**config.mk**
```make
export PLATFORM = ihp-sg13g2
export DESIGN_NAME = dft_sequencer
export DESIGN_NICKNAME = d
export VERILOG_FILES = /design/src/rtl/dft_sequencer.sv
export SDC_FILE = /design/constraint.sdc
export NUM_CORES = 1
export LEC_CHECK = 0
export BUFFER_PORTS_ARGS = -buffer_cell sg13g2_buf_2
export CAP_MARGIN = 20
export CORE_UTILIZATION = 54
export DETAILED_ROUTE_END_ITERATION = 8
export PLACE_DENSITY = 0.86
export SLEW_MARGIN = 20
export SYNTH_ARGS = -nofsm -noshare
export SYNTH_HDL_FRONTEND = slang
export SYNTH_SLANG_ARGS = --single-unit
```
**constraint.sdc**
```tcl
create_clock -name clk -period 1.6 [get_ports clk]
set_clock_uncertainty 0.05 [all_clocks]
set_input_delay 0.08 -clock clk [delete_from_list [all_inputs] [get_ports clk]]
set_output_delay 0.08 -clock clk [all_outputs]
set_load 0.05 [all_outputs]
```
**src/rtl/dft_sequencer.sv**
```systemverilog
// Sliding-DFT scheduler: routes each accepted sample to one octave, then sweeps that octave's bins in two passes.
// Optional build macro DFT_SEQ_CYCLECOUNT_EN adds the sweepCycles output.
//
// state | meaning
// IDLE  | waiting for a sample, sampleReady high
// WRITE | one-hot write strobe to the selected octave storage
// SWEEP | issuing bin steps (operation 0 then 1) to the datapath
// DONE  | frameDone pulse, bin/operation back to zero

module dft_sequencer #(
    parameter int OCT  = 5,
    parameter int BINS = 24,
    parameter int N    = 16
) (
    input  logic                    clk,
    input  logic                    rst,
    input  logic signed [N-1:0]     sampleIn,
    input  logic                    sampleValid,
    output logic                    sampleReady,
    output logic signed [N-1:0]     newSample,
    output logic [OCT-1:0]          writeLines,
    output logic [$clog2(OCT)-1:0]  octave,
    output logic [$clog2(BINS)-1:0] bin,
    output logic                    operation,
    output logic                    stepValid,
    input  logic                    stepReady,
    output logic                    frameDone,
`ifdef DFT_SEQ_CYCLECOUNT_EN
    output logic [15:0]             sweepCycles,
`endif
    output logic                    busy
);

    localparam int OW = $clog2(OCT);
    localparam int BW = $clog2(BINS);

    typedef enum logic [1:0] {IDLE, WRITE, SWEEP, DONE} state_t;

    state_t                state_q, state_d;
    logic [OCT-1:0]        cnt_q, cnt_d, cnt_inc;
    logic [OW-1:0]         oct_sel;
    logic signed [N-1:0]   sample_q, sample_d;
    logic [OCT-1:0]        write_lines_q, write_lines_d;
    logic [OW-1:0]         octave_q, octave_d;
    logic [BW-1:0]         bin_q, bin_d;
    logic                  op_q, op_d;
    logic                  frame_done_q, frame_done_d;

    assign cnt_inc = cnt_q + OCT'(1);

    // Lowest set bit of the incremented count; a wrap to zero lands on the top octave.
    always_comb begin
        oct_sel = OW'(OCT - 1);
        for (int i = OCT - 1; i >= 0; i--) begin
            if (cnt_inc[i]) oct_sel = OW'(i);
        end
    end

    always_comb begin
        state_d       = state_q;
        cnt_d         = cnt_q;
        sample_d      = sample_q;
        write_lines_d = '0;
        octave_d      = octave_q;
        bin_d         = bin_q;
        op_d          = op_q;
        frame_done_d  = 1'b0;
        case (state_q)
            IDLE: begin
                if (sampleValid) begin
                    sample_d      = sampleIn;
                    cnt_d         = cnt_inc;
                    octave_d      = oct_sel;
                    write_lines_d = OCT'(1) << oct_sel;
                    bin_d         = '0;
                    op_d          = 1'b0;
                    state_d       = WRITE;
                end
            end
            WRITE: state_d = SWEEP;
            SWEEP: begin
                if (stepReady) begin
                    if (bin_q == BW'(BINS - 1)) begin
                        bin_d = '0;
                        if (op_q) begin
                            op_d         = 1'b0;
                            frame_done_d = 1'b1;
                            state_d      = DONE;
                        end else begin
                            op_d = 1'b1;
                        end
                    end else begin
                        bin_d = bin_q + BW'(1);
                    end
                end
            end
            DONE: state_d = IDLE;
            default: state_d = IDLE;
        endcase
    end

    always_ff @(posedge clk or negedge rst) begin
        if (!rst) begin
            state_q       <= IDLE;
            cnt_q         <= '0;
            sample_q      <= '0;
            write_lines_q <= '0;
            octave_q      <= '0;
            bin_q         <= '0;
            op_q          <= 1'b0;
            frame_done_q  <= 1'b0;
        end else begin
            state_q       <= state_d;
            cnt_q         <= cnt_d;
            sample_q      <= sample_d;
            write_lines_q <= write_lines_d;
            octave_q      <= octave_d;
            bin_q         <= bin_d;
            op_q          <= op_d;
            frame_done_q  <= frame_done_d;
        end
    end

    assign sampleReady = (state_q == IDLE);
    assign stepValid   = (state_q == SWEEP);
    assign busy        = (state_q != IDLE);
    assign newSample   = sample_q;
    assign writeLines  = write_lines_q;
    assign octave      = octave_q;
    assign bin         = bin_q;
    assign operation   = op_q;
    assign frameDone   = frame_done_q;

`ifdef DFT_SEQ_CYCLECOUNT_EN
    logic [15:0] cyc_q, cyc_d, cyc_inc;
    logic [15:0] sweep_cycles_q, sweep_cycles_d;

    // The DONE cycle itself is included in the latched total.
    always_comb begin
        cyc_inc        = (cyc_q == 16'hFFFF) ? cyc_q : cyc_q + 16'd1;
        cyc_d          = cyc_q;
        sweep_cycles_d = sweep_cycles_q;
        if (state_q == IDLE) begin
            if (sampleValid) cyc_d = '0;
        end else begin
            cyc_d = cyc_inc;
            if (state_q == DONE) sweep_cycles_d = cyc_inc;
        end
    end

    always_ff @(posedge clk or negedge rst) begin
        if (!rst) begin
            cyc_q          <= '0;
            sweep_cycles_q <= '0;
        end else begin
            cyc_q          <= cyc_d;
            sweep_cycles_q <= sweep_cycles_d;
        end
    end

    assign sweepCycles = sweep_cycles_q;
`endif

endmodule

```
# == Word-level counts from Yosys, hierarchy flattened ==
# Index checks and enable logic that the tools add are counted.
# op_classes
add_sub_neg,2
eq_ne,8
n_shift,1
mux,24
n_reduce_logical,7
# op_table
cell,count
$mux 5,5
$mux 3,4
$add 5x1->5 const B,2
$pmux 5 s2,1
$mux 1,8
$mux 2,4
$pmux 2 s4,1
$reduce_and 4->1,2
$ne 2x1->1 const B,3
$eq 5x5->1 const B,1
$shl 1x3->5 const A,1
$eq 2x2->1 const B,2
$reduce_bool 2->1,2
$reduce_and 3->1,1
$eq 2x1->1 const B,1
$logic_not 2->1,1
$ne 2x2->1 const B,1
$pmux 1 s2,1
$reduce_and 2->1,1
# totals
ff_bits,38
out_inout_bits,34
word_cells,50

# == Longest topological paths before layout ==
# Gate-level depths: netlist (run 1).
# logic_depth
ltp_word,8
depth_mapped,6

# == Least setup slack after synthesis (run 1) ==
# OpenSTA, ideal clock, no wires.
# synth_timing
kind,reg2reg
from,register state_q[1]
to,register bin_q[1] (netlist: bin[1])
arrival_ns,1.000
required_ns,1.428
path_slack_ns,0.427
stages_incl_launch_ff,5
path_buffers,0
synth_period_minus_slack_ns,1.173
path_cell_list,dfrbpq_1 -> nor2b_1 -> nand3_1 -> xor2_1 -> nor2_1
# synth_between
elab_chain_len,3
word_cells_on_any_way,7
cone_classes,eq/ne (3); mux (1); reduce/logical (3)
# synth_lines
item,line,rtl
from (decl),39,"state_t state_q, state_d;"
from (signal assigned),113,state_q <= state_d;
$eq 2x2->1 (*),n/a,
net stepValid,25,"output logic stepValid,"
$ne 2x1->1 (no line) or $reduce_bool 2->1 (tied branches),n/a,
$reduce_and 3->1 (no line),n/a,
to (signal assigned),118,bin_q <= bin_d;
to (decl),45,"logic [BW-1:0] bin_q, bin_d;"
# Mark *: on every way through the listed nets, which the timed path passes. The rest lies on a longest branch.
# A chain may end at the register's enable or synchronous reset.

# == Final worst setup path (run 1) ==
# layout_timing
from,register state_q[1]
to,register octave_q[0] (netlist: octave[0])
# layout_between
elab_chain_len,2
# layout_lines
item,line,rtl
$logic_not 2->1,68,case (state_q)
$reduce_and 2->1 (no line),n/a,
to (signal assigned),117,octave_q <= octave_d;
to (decl),44,"logic [OW-1:0] octave_q, octave_d;"
# No other way between the ends.

==> results of run 1 <==
==> per-layer routing <==
| layer | track usage (%) | share of wire [%] | up-vias | routed length (µm) |
|---|---|---|---|---|
| Metal1 | - | - | 577 | - |
| Metal2 | 16.9 | 55 | 511 | 2970 |
| Metal3 | 10.4 | 44 | 14 | 2390 |
| Metal4 | 0 | 0.61 | 0 | 33 |
| Metal5 | 0 | 0 | - | 0 |
==> worst max path at each step <==
stage / slack [ps] / start / end
floorplan: 430 / state_q[1]$_DFFE_PN0P_ / bin[1]$_DFFE_PN0P_
detailed placement: 420 / state_q[1]$_DFFE_PN0P_ / newSample[15]$_DFFE_PN0P_
CTS: 410 / state_q[1]$_DFFE_PN0P_ / octave[2]$_DFFE_PN0P_
finish: 410 / state_q[1]$_DFFE_PN0P_ / octave[0]$_DFFE_PN0P_
global placement: 500 / state_q[1]$_DFFE_PN0P_ / newSample[6]$_DFFE_PN0P_
global route: 260 / state_q[1]$_DFFE_PN0P_ / octave[2]$_DFFE_PN0P_
==> per-stage QoR <==
stage                     cell area [µm²]  total power (W)  setup WS, ps
after floorplan                      2720          0.00286           427
after global placement               3180          0.00317           497
after detailed placement             3180          0.00321           425
after CTS                            3340          0.00363           405
after global routing                 3550          0.00382           265
final                                3550          0.00364           408
==> cells in the final DEF, fill, tap and decap left out <==
| cell type | instances |
|---|---|
| nor2_1 | 4 |
| o21ai_1 | 6 |
| nor2_2 | 1 |
| nand3_1 | 9 |
| nor2b_1 | 2 |
| xor2_1 | 3 |
| inv_1 | 8 |
| mux2_1 | 18 |
| a22oi_1 | 1 |
| a21oi_1 | 1 |
| and2_1 | 2 |
| buf_1 | 8 |
| dlygate4sd3_1 | 14 |
| nand4_1 | 1 |
| dfrbpq_1 | 37 |
| nor3_1 | 3 |
| or3_1 | 1 |
| buf_2 | 53 |
| buf_4 | 9 |
| xnor2_1 | 2 |
| nand2b_1 | 3 |
| nor4_1 | 1 |
| nand2_1 | 3 |
| a21o_1 | 2 |
| mux2_2 | 1 |
| nand3b_1 | 1 |
==> area by class of cell <==
cell class / count / area (µm²)
clock buffers: 9 / 131
inverters: 5 / 27.2
flip-flops and latches: 37 / 1810
multi-input cells: 65 / 800
fillers: 195 / 1250
repair buffers: 75 / 767
clock inverters: 3 / 16.3
==> state kept, by name, indices dropped and copies added (netlist names) <==
signal,flops
cnt_q,4
writeLines,5
newSample,16
octave,3
frameDone,1
operation,1
bin,5
state_q,2
==> cell families after synthesis <==
| logic type | after synthesis | share of synthesized area [%] |
|---|---|---|
| buf+inv | 10 | 4.06 |
| xor+xnor | 5 | 2.66 |
| compound gates | 10 | 3.66 |
| simple gates | 31 | 10.3 |
| flops | 37 | 66.6 |
| mux | 19 | 12.7 |
==> Yosys cell counts (all sizes together), types with 2 or more instances <==
| cell | instances | share of area (%) |
|---|---|---|
| a21o | 2 | 0.93 |
| buf | 5 | 3.1 |
| nand2b | 3 | 1.0 |
| nor2 | 5 | 1.5 |
| nor2b | 2 | 0.67 |
| o21ai | 6 | 2.0 |
| and2 | 2 | 0.67 |
| xor2 | 3 | 1.6 |
| nand2 | 3 | 0.80 |
| nor3 | 3 | 1.0 |
| inv | 5 | 1.0 |
| nand3 | 9 | 3.0 |
| xnor2 | 2 | 1.1 |
| mux2 | 19 | 13 |
| dfrbpq | 37 | 67 |
==> critical path: cells and delay by family (launching register included) <==
kind	cells	cell delay [ps]
AOI/OAI and AO/OA	1	70
buffers and inverters	1	240
DFF	1	220
and+or+nand+nor	3	480
==> power by group through the flow <==
| stage | clock network, W | registers, W | logic, W |
|---|---|---|---|
| 3_5_place_dp | 0 | 0.00192 | 0.00129 |
| 6_report | 0.000413 | 0.00191 | 0.00132 |
| 3_3_place_gp | 0 | 0.00190 | 0.00127 |
| 4_1_cts | 0.000422 | 0.00191 | 0.00130 |
| 2_1_floorplan | 0 | 0.00235 | 0.000514 |
| 5_1_grt | 0.000470 | 0.00195 | 0.00140 |
==> what timing repair did <==
action / 4_1_cts / 5_1_grt
hold buffers: 1 / 13
setup buffers: 0 / 0
hold endpoints to repair: 1 / 13
==> impl_results.md, run 1 <==
- Outcome: finished clean
- Min-Delay Endpoint: newSample[11]$_DFFE_PN0P_
- First-iteration detailed-routing DRC count: 41
- Crit. End Element: register
- Crit path cell chain: nor2_2 -> and2_1 -> buf_1 -> nand3_1 -> o21ai_1
- Yosys warns: 1
- Setup crit start kind: register
- Vias in the first global route: 1156
- Placer Congestion: 0.510
- Tightest Pin Transition: 334 ps
- R2R cell count: 5
- Placed cells: 168
- Port Buffer Count: 53
- Effective utilization at floorplan: 56.7%
- WS Path Type: reg2reg
- Die area: 11200 µm²
- Worst EP required: 1630 ps
- CTS resizes: 0
- Via count: 1102
- Gate power share: 36.2%
- Synthesis-to-finish area growth: 30.5%
- Router iterations before antenna repair: 4
- Fmax: 0.839 GHz
- Distinct cells, synth: 25
- Mean post-synth cell area: 24.3 µm²
- Final antenna-violating net count: 0
- FF-to-FF Start: state_q[1]$_DFFE_PN0P_
- Max clock buf depth: 2
- Tap Cells: 0
- Wire per inst: 27.8 µm
- VDD IR max: 6.92 mV
- Share of post-route cells with drive strength above 1: 33.0%
- Layout Cells excl Fill: 194
- CTS Buf Count: 9
- GRT Resource Usage Total: 6.62%
- PwrDens: 1020 nW/µm²
- Fin nets: 213
- Slew headroom: 86.7%
- Final Max Slew Viols: 0
- First-pass GRT wire length: 7890 µm
- Hold depth: 2
- Final Hold Vio Count: 0
- Post-DP HPWL: 3900 µm
- Width of the die: 106 µm
- Syn_nets: 132
- H-tree levels: 3
- Die Y: 106 µm
- Post-Syn Area: 2720 µm²
- CTS root buf: buf_4
- Seq pwr share: 52.5%
- Row Count: 18
- Power Internal: 0.00241 W
- Sw frac: 33.7%
- Post-synthesis cell count: 112
- Unrepaired setup endpoints after global routing: false
- Max-cap violations: 0
- Top FF cell, synth: dfrbpq_1
- CTS tree: done
- Hold Slack: 9.16 ps
- Clk pin slew, worst setup/hold paths: 40 ps
- Worst Hold Class: in2reg
- Arrival time at the worst endpoint: 1220 ps
- Antenna diode count: 0
- IO Pins: 54
- Drt total wl: 5390 µm
- CTS Sinks: 37
- Sw Pwr: 0.00123 W
- Max FO, Critical Path: 8
- Insertion delay to the later sink of the worst-skew pair: 220 ps
- Setup violators final: 0
- Via-to-Cell Ratio: 5.68
- Reg-to-reg endpoint: octave[0]$_DFFE_PN0P_
- Slowest stage cell on the critical path: buf_1
- HP Start: sampleIn[11]
- Synth Register Bits: 37
- Post-layout util: 74.0%
- Largest net degree at the start of global routing: 9
- Max incr delay on CP: 240 ps
- Remaining Overflow, GRT: 0
- DRC: 0
- Initial antenna violation count: 0
- Period utilisation layout: 74.5%
- Total core area: 4800 µm²
- Max-fanout violation count: 0
- Seq/Total Area, Yosys: 66.6%
- Final setup TNS: 0 ps
- Fin crit period: 1190 ps
- Clock share of power: 11.3%
- R2R Setup Slk: 410 ps
- Pleak: 107 nW
Power figures use the tool's default switching activity.
==> run 2, diff against run 1 <==
--- a/config.mk
+++ b/config.mk
@@ -7,9 +7,9 @@
 export LEC_CHECK = 0
 export BUFFER_PORTS_ARGS = -buffer_cell sg13g2_buf_2
 export CAP_MARGIN = 20
-export CORE_UTILIZATION = 54
+export CORE_UTILIZATION = 45
 export DETAILED_ROUTE_END_ITERATION = 8
-export PLACE_DENSITY = 0.86
+export PLACE_DENSITY = 0.76
 export SLEW_MARGIN = 20
 export SYNTH_ARGS = -nofsm -noshare
 export SYNTH_HDL_FRONTEND = slang
==> constraint.sdc (replaced) <==
create_clock -name clk -period 1 [get_ports clk]
set_clock_uncertainty 0.05 [all_clocks]
set_input_delay 0.05 -clock clk [delete_from_list [all_inputs] [get_ports clk]]
set_output_delay 0.05 -clock clk [all_outputs]
set_load 0.05 [all_outputs]
==> impl_results.md, run 2 (synthesis gave the netlist of run 1 again) <==
- Die area: 12700 µm² (was 11200 µm²)
- VDD IR max: 9.46 mV (was 6.92 mV)
- Synthesis-to-finish area growth: 37.4% (was 30.5%)
- DRC: 0 (unchanged)
- CTS root buf: buf_4 (unchanged)
- Pwr Total: 0.00597 W (was 0.00364 W)
- Port Buffer Count: 53 (unchanged)
- Worst Path Buf+Inv: 3 (was 1)
- H-tree levels: 3 (unchanged)
- PwrDens: 1600 nW/µm² (was 1020 nW/µm²)
- Via-to-Cell Ratio: 5.42 (was 5.68)
- Worst Hold Class: in2reg (unchanged)
- Max incr delay on CP: 350 ps (was 240 ps)
- Vias in the first global route: 1202 (was 1156)
- Most frequent cells in the layout: buf_2 (56), dfrbpq_1 (34), mux2_1 (18), dlygate4sd3_1 (18) (was buf_2 (53), dfrbpq_1 (37), mux2_1 (18), dlygate4sd3_1 (14))
- Share of post-route cells with drive strength above 1: 36.5% (was 33.0%)
- Tightest Pin Transition: 206 ps (was 334 ps)
- R2R Setup Slk: 70 ps (was 410 ps)
- WL Metal2: 2810 µm (was 2970 µm)
- Post-layout util: 64.0% (was 74.0%)
- Setup crit start: stepReady (was state_q[1]$_DFFE_PN0P_)
- Cell family with most CP delay: buffers and inverters (was simple AND/OR/NAND/NOR gates)
- Slowest stage cell on the critical path: dlygate4sd3_1 (was buf_1)
- Antenna diode count: 0 (unchanged)
- Outcome: finished clean (unchanged)
- Die Y: 113 µm (was 106 µm)
- CTS Buf Count: 9 (unchanged)
- Period utilisation layout: 94.0%
- Final Instance Area: 3740 µm² (was 3550 µm²)
- Setup violators final: 0 (unchanged)
- FF-to-FF Start: state_q[0]$_DFFE_PN0P_ (was state_q[1]$_DFFE_PN0P_)
- Drt total wl: 5280 µm (was 5390 µm)
- Layout Cells excl Fill: 208 (was 194)
- Largest register FFs: 16 (unchanged)
- CTS Sinks: 37 (unchanged)
- Fmax: 1.06 GHz
- HP Start: sampleValid (was sampleIn[11])
- First-pass GRT wire length: 7960 µm (was 7890 µm)
- Filler Cell Count: 263 (was 195)
- IO Pins: 54 (unchanged)
- Slew headroom: 91.8% (was 86.7%)
- Wire per inst: 25.4 µm (was 27.8 µm)
- Post-DP HPWL: 3920 µm (was 3900 µm)
- WS Path Type: in2reg (was reg2reg)
- Metal4 wire length: 86 µm (was 33 µm)
- Setup crit start kind: input pin (was register)
- Max-cap violations: 0 (unchanged)
- Router iterations before antenna repair: 4 (unchanged)
- Final antenna-violating net count: 0 (unchanged)
- Dpl cell area: 3240 µm² (was 3180 µm²)
- CTS tree: done (unchanged)
- Max-fanout violation count: 0 (unchanged)
- Arrival time at the worst endpoint: 1000 ps (was 1220 ps)
- DR WL Metal3: 2370 µm (was 2390 µm)
- Max clock buf depth: 2 (unchanged)
- GRT Resource Usage Total: 6.00% (was 6.62%)
- Most common cell after layout, fill and taps aside: buf_2 (unchanged)
- Width of the die: 113 µm (was 106 µm)
- Pleak: 163 nW (was 107 nW)
- Row Count: 20 (was 18)
- Crit. End Element: register (unchanged)
- Total core area: 5840 µm² (was 4800 µm²)
- First-iteration detailed-routing DRC count: 66 (was 41)
- Worst EP required: 1050 ps (was 1630 ps)
- Crit path cell chain: dlygate4sd3_1 -> buf_2 -> nand3b_1 -> buf_1 -> or3_1 -> nand3_1 (was nor2_2 -> and2_1 -> buf_1 -> nand3_1 -> o21ai_1)
- Fin crit period: 940 ps
- Via count: 1127 (was 1102)
- Placed cells: 172 (was 168)
- Final Max Slew Viols: 0 (unchanged)
- Fin nets: 223 (was 213)
- Remaining Overflow, GRT: 0 (unchanged)
- Insertion delay to the later sink of the worst-skew pair: 220 ps (about the same)
- Final Hold Vio Count: 0 (unchanged)
- Tap Cells: 0 (unchanged)
- Max FO, Critical Path: 6 (was 8)
- Clk pin slew, worst setup/hold paths: 40 ps (about the same)
- Placer Congestion: 0.543 (was 0.510)
- Effective utilization at floorplan: 46.6% (was 56.7%)
- Initial antenna violation count: 0 (unchanged)
- Largest net degree at the start of global routing: 9 (unchanged)
run 2: cell types whose count changed in the layout (fill, tap and decap cells not counted), moves of 3 or more:
cell           previous run  this run
dlygate4sd3_1            14        18
dfrbpq_2                  0         3
buf_2                    53        56
buf_4                     9        12
buf_1                     8        12
dfrbpq_1                 37        34
run 2: metal layers:
| metal | global-route usage (%) | vias up | share of wire (%) |
|---|---|---|---|
| Metal5 | 0 | - | 0.23 |
| Metal4 | 0 | 4 | 1.6 |
| Metal3 | 9.01 | 18 | 45 |
| Metal2 | 15.9 | 499 | 53 |
| Metal1 | - | 606 | - |
run 2: worst paths after layout:
path | to | cells past startpoint
max | operation$_DFFE_PN0P_ | 6
min | writeLines[0]$_DFF_PN0_ | 4
max reg2reg | newSample[8]$_DFFE_PN0P_ | 4
min reg2reg | state_q[1]$_DFFE_PN0P_ | 1
max in group asynchronous | bin[4]$_DFFE_PN0P_ | 4
min in group asynchronous | newSample[3]$_DFFE_PN0P_ | 2
run 2: report_power, final:
part	internal [W]	switching [W]
clock network	0.000383	0.000329
logic	0.000802	0.00139
registers	0.00280	0.000265
run 2: worst register-to-register path, delay by kind of cell, from the launching register on:
family | cells | stage delay, ps
AND/OR/NAND/NOR | 2 | 250
flip-flops | 1 | 210
multiplexers | 1 | 170
buffers and inverters | 1 | 140
run 2: layout make-up:
type	instances	area, µm²	share of cell area, %
flip-flops and latches	37	1820	48.6
multi-input cells	65	816	21.8
repair buffers	85	904	24.2
clock buffers	13	160	4.27
inverters	5	27.2	0.727
clock inverters	3	16.3	0.436
run 2: repair_timing:
action                                  4_1_cts  5_1_grt
endpoints found under the hold margin        19        1
setup buffers                                 0        2
pin swaps                                     0        1
endpoints found under the setup margin        4       11
hold buffers                                 17        1
resized for setup                             1        2
run 2: per-stage QoR:
stage	hold WS, ps	TNS [ps]	setup WS, ps
CTS	0.280	0	28.3
floorplan	97.0	-771	-57.4
finish	89.9	0	59.7
global placement	189	0	71.7
detailed placement	190	-1.97	-1.97
global route	83.7	-4.19	-3.59
==> run 3, diff against run 2 <==
--- a/config.mk
+++ b/config.mk
@@ -5,10 +5,10 @@
 export SDC_FILE = /design/constraint.sdc
 export NUM_CORES = 1
 export LEC_CHECK = 0
-export BUFFER_PORTS_ARGS = -buffer_cell sg13g2_buf_2
 export CAP_MARGIN = 20
-export CORE_UTILIZATION = 45
+export CORE_UTILIZATION = 54
 export DETAILED_ROUTE_END_ITERATION = 8
+export DONT_BUFFER_PORTS = 1
 export PLACE_DENSITY = 0.76
 export SLEW_MARGIN = 20
 export SYNTH_ARGS = -nofsm -noshare
==> impl_results.md, run 3 (synthesis gave the netlist of run 1 again) <==
- Die Y: 106 µm (was 113 µm)
- Final setup TNS: 0 ps (unchanged)
- Area occupied by multi-input gates: 816 µm² (unchanged)
- Antenna diode count: 0 (unchanged)
- Drt total wl: 5000 µm (was 5280 µm)
- Arrival time at the worst endpoint: 860 ps (was 1000 ps)
- Insertion delay to the later sink of the worst-skew pair: 220 ps (about the same)
- Max clock buf depth: 2 (unchanged)
- Setup crit start kind: register (was input pin)
- Max-fanout violation count: 1 (was 0)
- Max incr delay on CP: 210 ps (was 350 ps)
- Max FO, Critical Path: 4 (was 6)
- Pleak: 110 nW (was 163 nW)
- H-tree levels: 3 (unchanged)
- WS Path Type: reg2out (was in2reg)
- Max-cap violations: 0 (unchanged)
- Clk pin slew, worst setup/hold paths: 40 ps (about the same)
- Slew headroom: 89.7% (was 91.8%)
- Most Frequent Cell on Critical Path: buf_2
- Wire per inst: 28.1 µm (was 25.4 µm)
- Largest register FFs: 16 (unchanged)
- Fin nets: 193 (was 223)
- Final Max Slew Viols: 0 (unchanged)
- Initial antenna violation count: 0 (unchanged)
- Post-DP HPWL: 3450 µm (was 3920 µm)
- Tightest Pin Transition: 259 ps (was 206 ps)
- Crit. End Element: output pin (was register)
- Final antenna-violating net count: 0 (unchanged)
- Row Count: 18 (was 20)
- CTS Sinks: 37 (unchanged)
- Placed cells: 141 (was 172)
- Die area: 11200 µm² (was 12700 µm²)
- Synthesis-to-finish area growth: 27.9% (was 37.4%)
- Largest net degree at the start of global routing: 38 (was 9)
- Fmax: 1.04 GHz (was 1.06 GHz)
- First-pass GRT wire length: 7480 µm (was 7960 µm)
- DRC: 0 (unchanged)
- Total core area: 4800 µm² (was 5840 µm²)
- Pre-CTS WS: 36.7 ps (was -1.97 ps)
- Router iterations before antenna repair: 4 (unchanged)
- Port Buffer Count: 0 (was 53)
- PnR worst setup slack: 36.0 ps (was 59.7 ps)
- Crit path cell chain: nor2_2 -> buf_2 -> inv_1 -> buf_2 (was dlygate4sd3_1 -> buf_2 -> nand3b_1 -> buf_1 -> or3_1 -> nand3_1)
- Pwr Total: 0.00581 W (was 0.00597 W)
- Worst EP required: 900 ps (was 1050 ps)
- First-iteration detailed-routing DRC count: 50 (was 66)
- CTS root buf: buf_4 (unchanged)
- Placer Congestion: 0.475 (was 0.543)
- Effective utilization at floorplan: 56.7% (was 46.6%)
- Cell family with most CP delay: buffers and inverters (unchanged)
- Via-to-Cell Ratio: 5.81 (was 5.42)
- IO Pins: 54 (unchanged)
- Share of post-route cells with drive strength above 1: 12.4% (was 36.5%)
- Most frequent cells in the layout: dfrbpq_1 (34), buf_1 (34), dlygate4sd3_1 (20), mux2_1 (18), buf_4 (10) (was buf_2 (56), dfrbpq_1 (34), mux2_1 (18), dlygate4sd3_1 (18))
- Width of the die: 106 µm (was 113 µm)
- VDD IR max: 12.4 mV (was 9.46 mV)
- GRT Resource Usage Total: 6.35% (was 6.00%)
- Register area: 1820 µm² (unchanged)
- Layout Cells excl Fill: 178 (was 208)
- Failing checks: max-fanout violations
- Outcome: finished with violations (was finished clean)
- Unrepaired setup endpoints after global routing: true
- Worst Hold Class: in2reg (unchanged)
- Via count: 1034 (was 1127)
- Final Hold Vio Count: 0 (unchanged)
- Slowest stage cell on the critical path: dfrbpq_2 (was dlygate4sd3_1)
- Fin crit period: 964 ps (was 940 ps)
- PwrDens: 1670 nW/µm² (was 1600 nW/µm²)
- Setup violators final: 0 (unchanged)
- Remaining Overflow, GRT: 0 (unchanged)
- Filler Cell Count: 198 (was 263)
- Worst Path Buf+Inv: 3 (unchanged)
- Vias in the first global route: 1062 (was 1202)
- CTS Buf Count: 9 (unchanged)
- Period utilisation layout: 96.4% (was 94.0%)
- Tap Cells: 0 (unchanged)
- CTS tree: done (unchanged)
-- run 3: cell types whose count changed in the layout (fill, tap and decap cells not counted), sizes merged --
cell         before  now
buf              80   48
dlygate4sd3      18   20
-- run 3: cell type report --
| cell class | count | area share, % |
|---|---|---|
| multi-input cells | 65 | 23.4 |
| inverters | 5 | 0.781 |
| flip-flops and latches | 37 | 52.2 |
| clock buffers | 13 | 4.58 |
| clock inverters | 3 | 0.469 |
| repair buffers | 55 | 18.5 |
-- run 3: final timing paths --
path | from | endpoint | slack, ps | cells after the start
min in group asynchronous | rst | cnt_q[1]$_DFFE_PN0P_ | 440 | 2
max reg2reg | state_q[0]$_DFFE_PN0P_ | bin[4]$_DFFE_PN0P_ | 50 | 4
max in group asynchronous | rst | newSample[13]$_DFFE_PN0P_ | 440 | 2
min reg2reg | state_q[0]$_DFFE_PN0P_ | state_q[1]$_DFFE_PN0P_ | 250 | 1
max | state_q[0]$_DFFE_PN0P_ | busy | 40 | 4
min | stepReady | bin[3]$_DFFE_PN0P_ | 60 | 3
-- run 3: timing repair --
action                     4_1_cts  5_1_grt
hold endpoints to repair        59       38
setup buffers                    0        0
setup endpoints to repair        1       14
resized for setup                2        2
hold buffers                    18        3
-- run 3: metal layers --
metal | GRT usage, % | share of wire, % | wire length [µm] | vias up
Metal1 | - | - | - | 540
Metal2 | 17.4 | 58 | 2890 | 488
Metal3 | 9.03 | 42 | 2100 | 6
Metal4 | 0 | 0.20 | 10 | 0
Metal5 | 0 | 0 | 0 | -
-- run 3: worst min-delay path, cell delays in order --
cell,delay (ps)
nand3b_1,70
nor3_1,60
mux2_1,120
-- run 3: power breakdown --
part | total [W] | switching, W | internal (W)
Clock | 0.000718 | 0.000335 | 0.000383
Combinational | 0.00199 | 0.00132 | 0.000669
Sequential | 0.00311 | 0.000306 | 0.00280
-- run 3: per-stage QoR --
stage	util, %	cell area, µm²	hold WS, ps
floorplan	-	2740	97.0
global placement	60.8	2920	116
detailed placement	60.8	2920	116
CTS	70.7	3390	-109
global route	72.6	3480	59.0
finish	72.6	3480	64.6
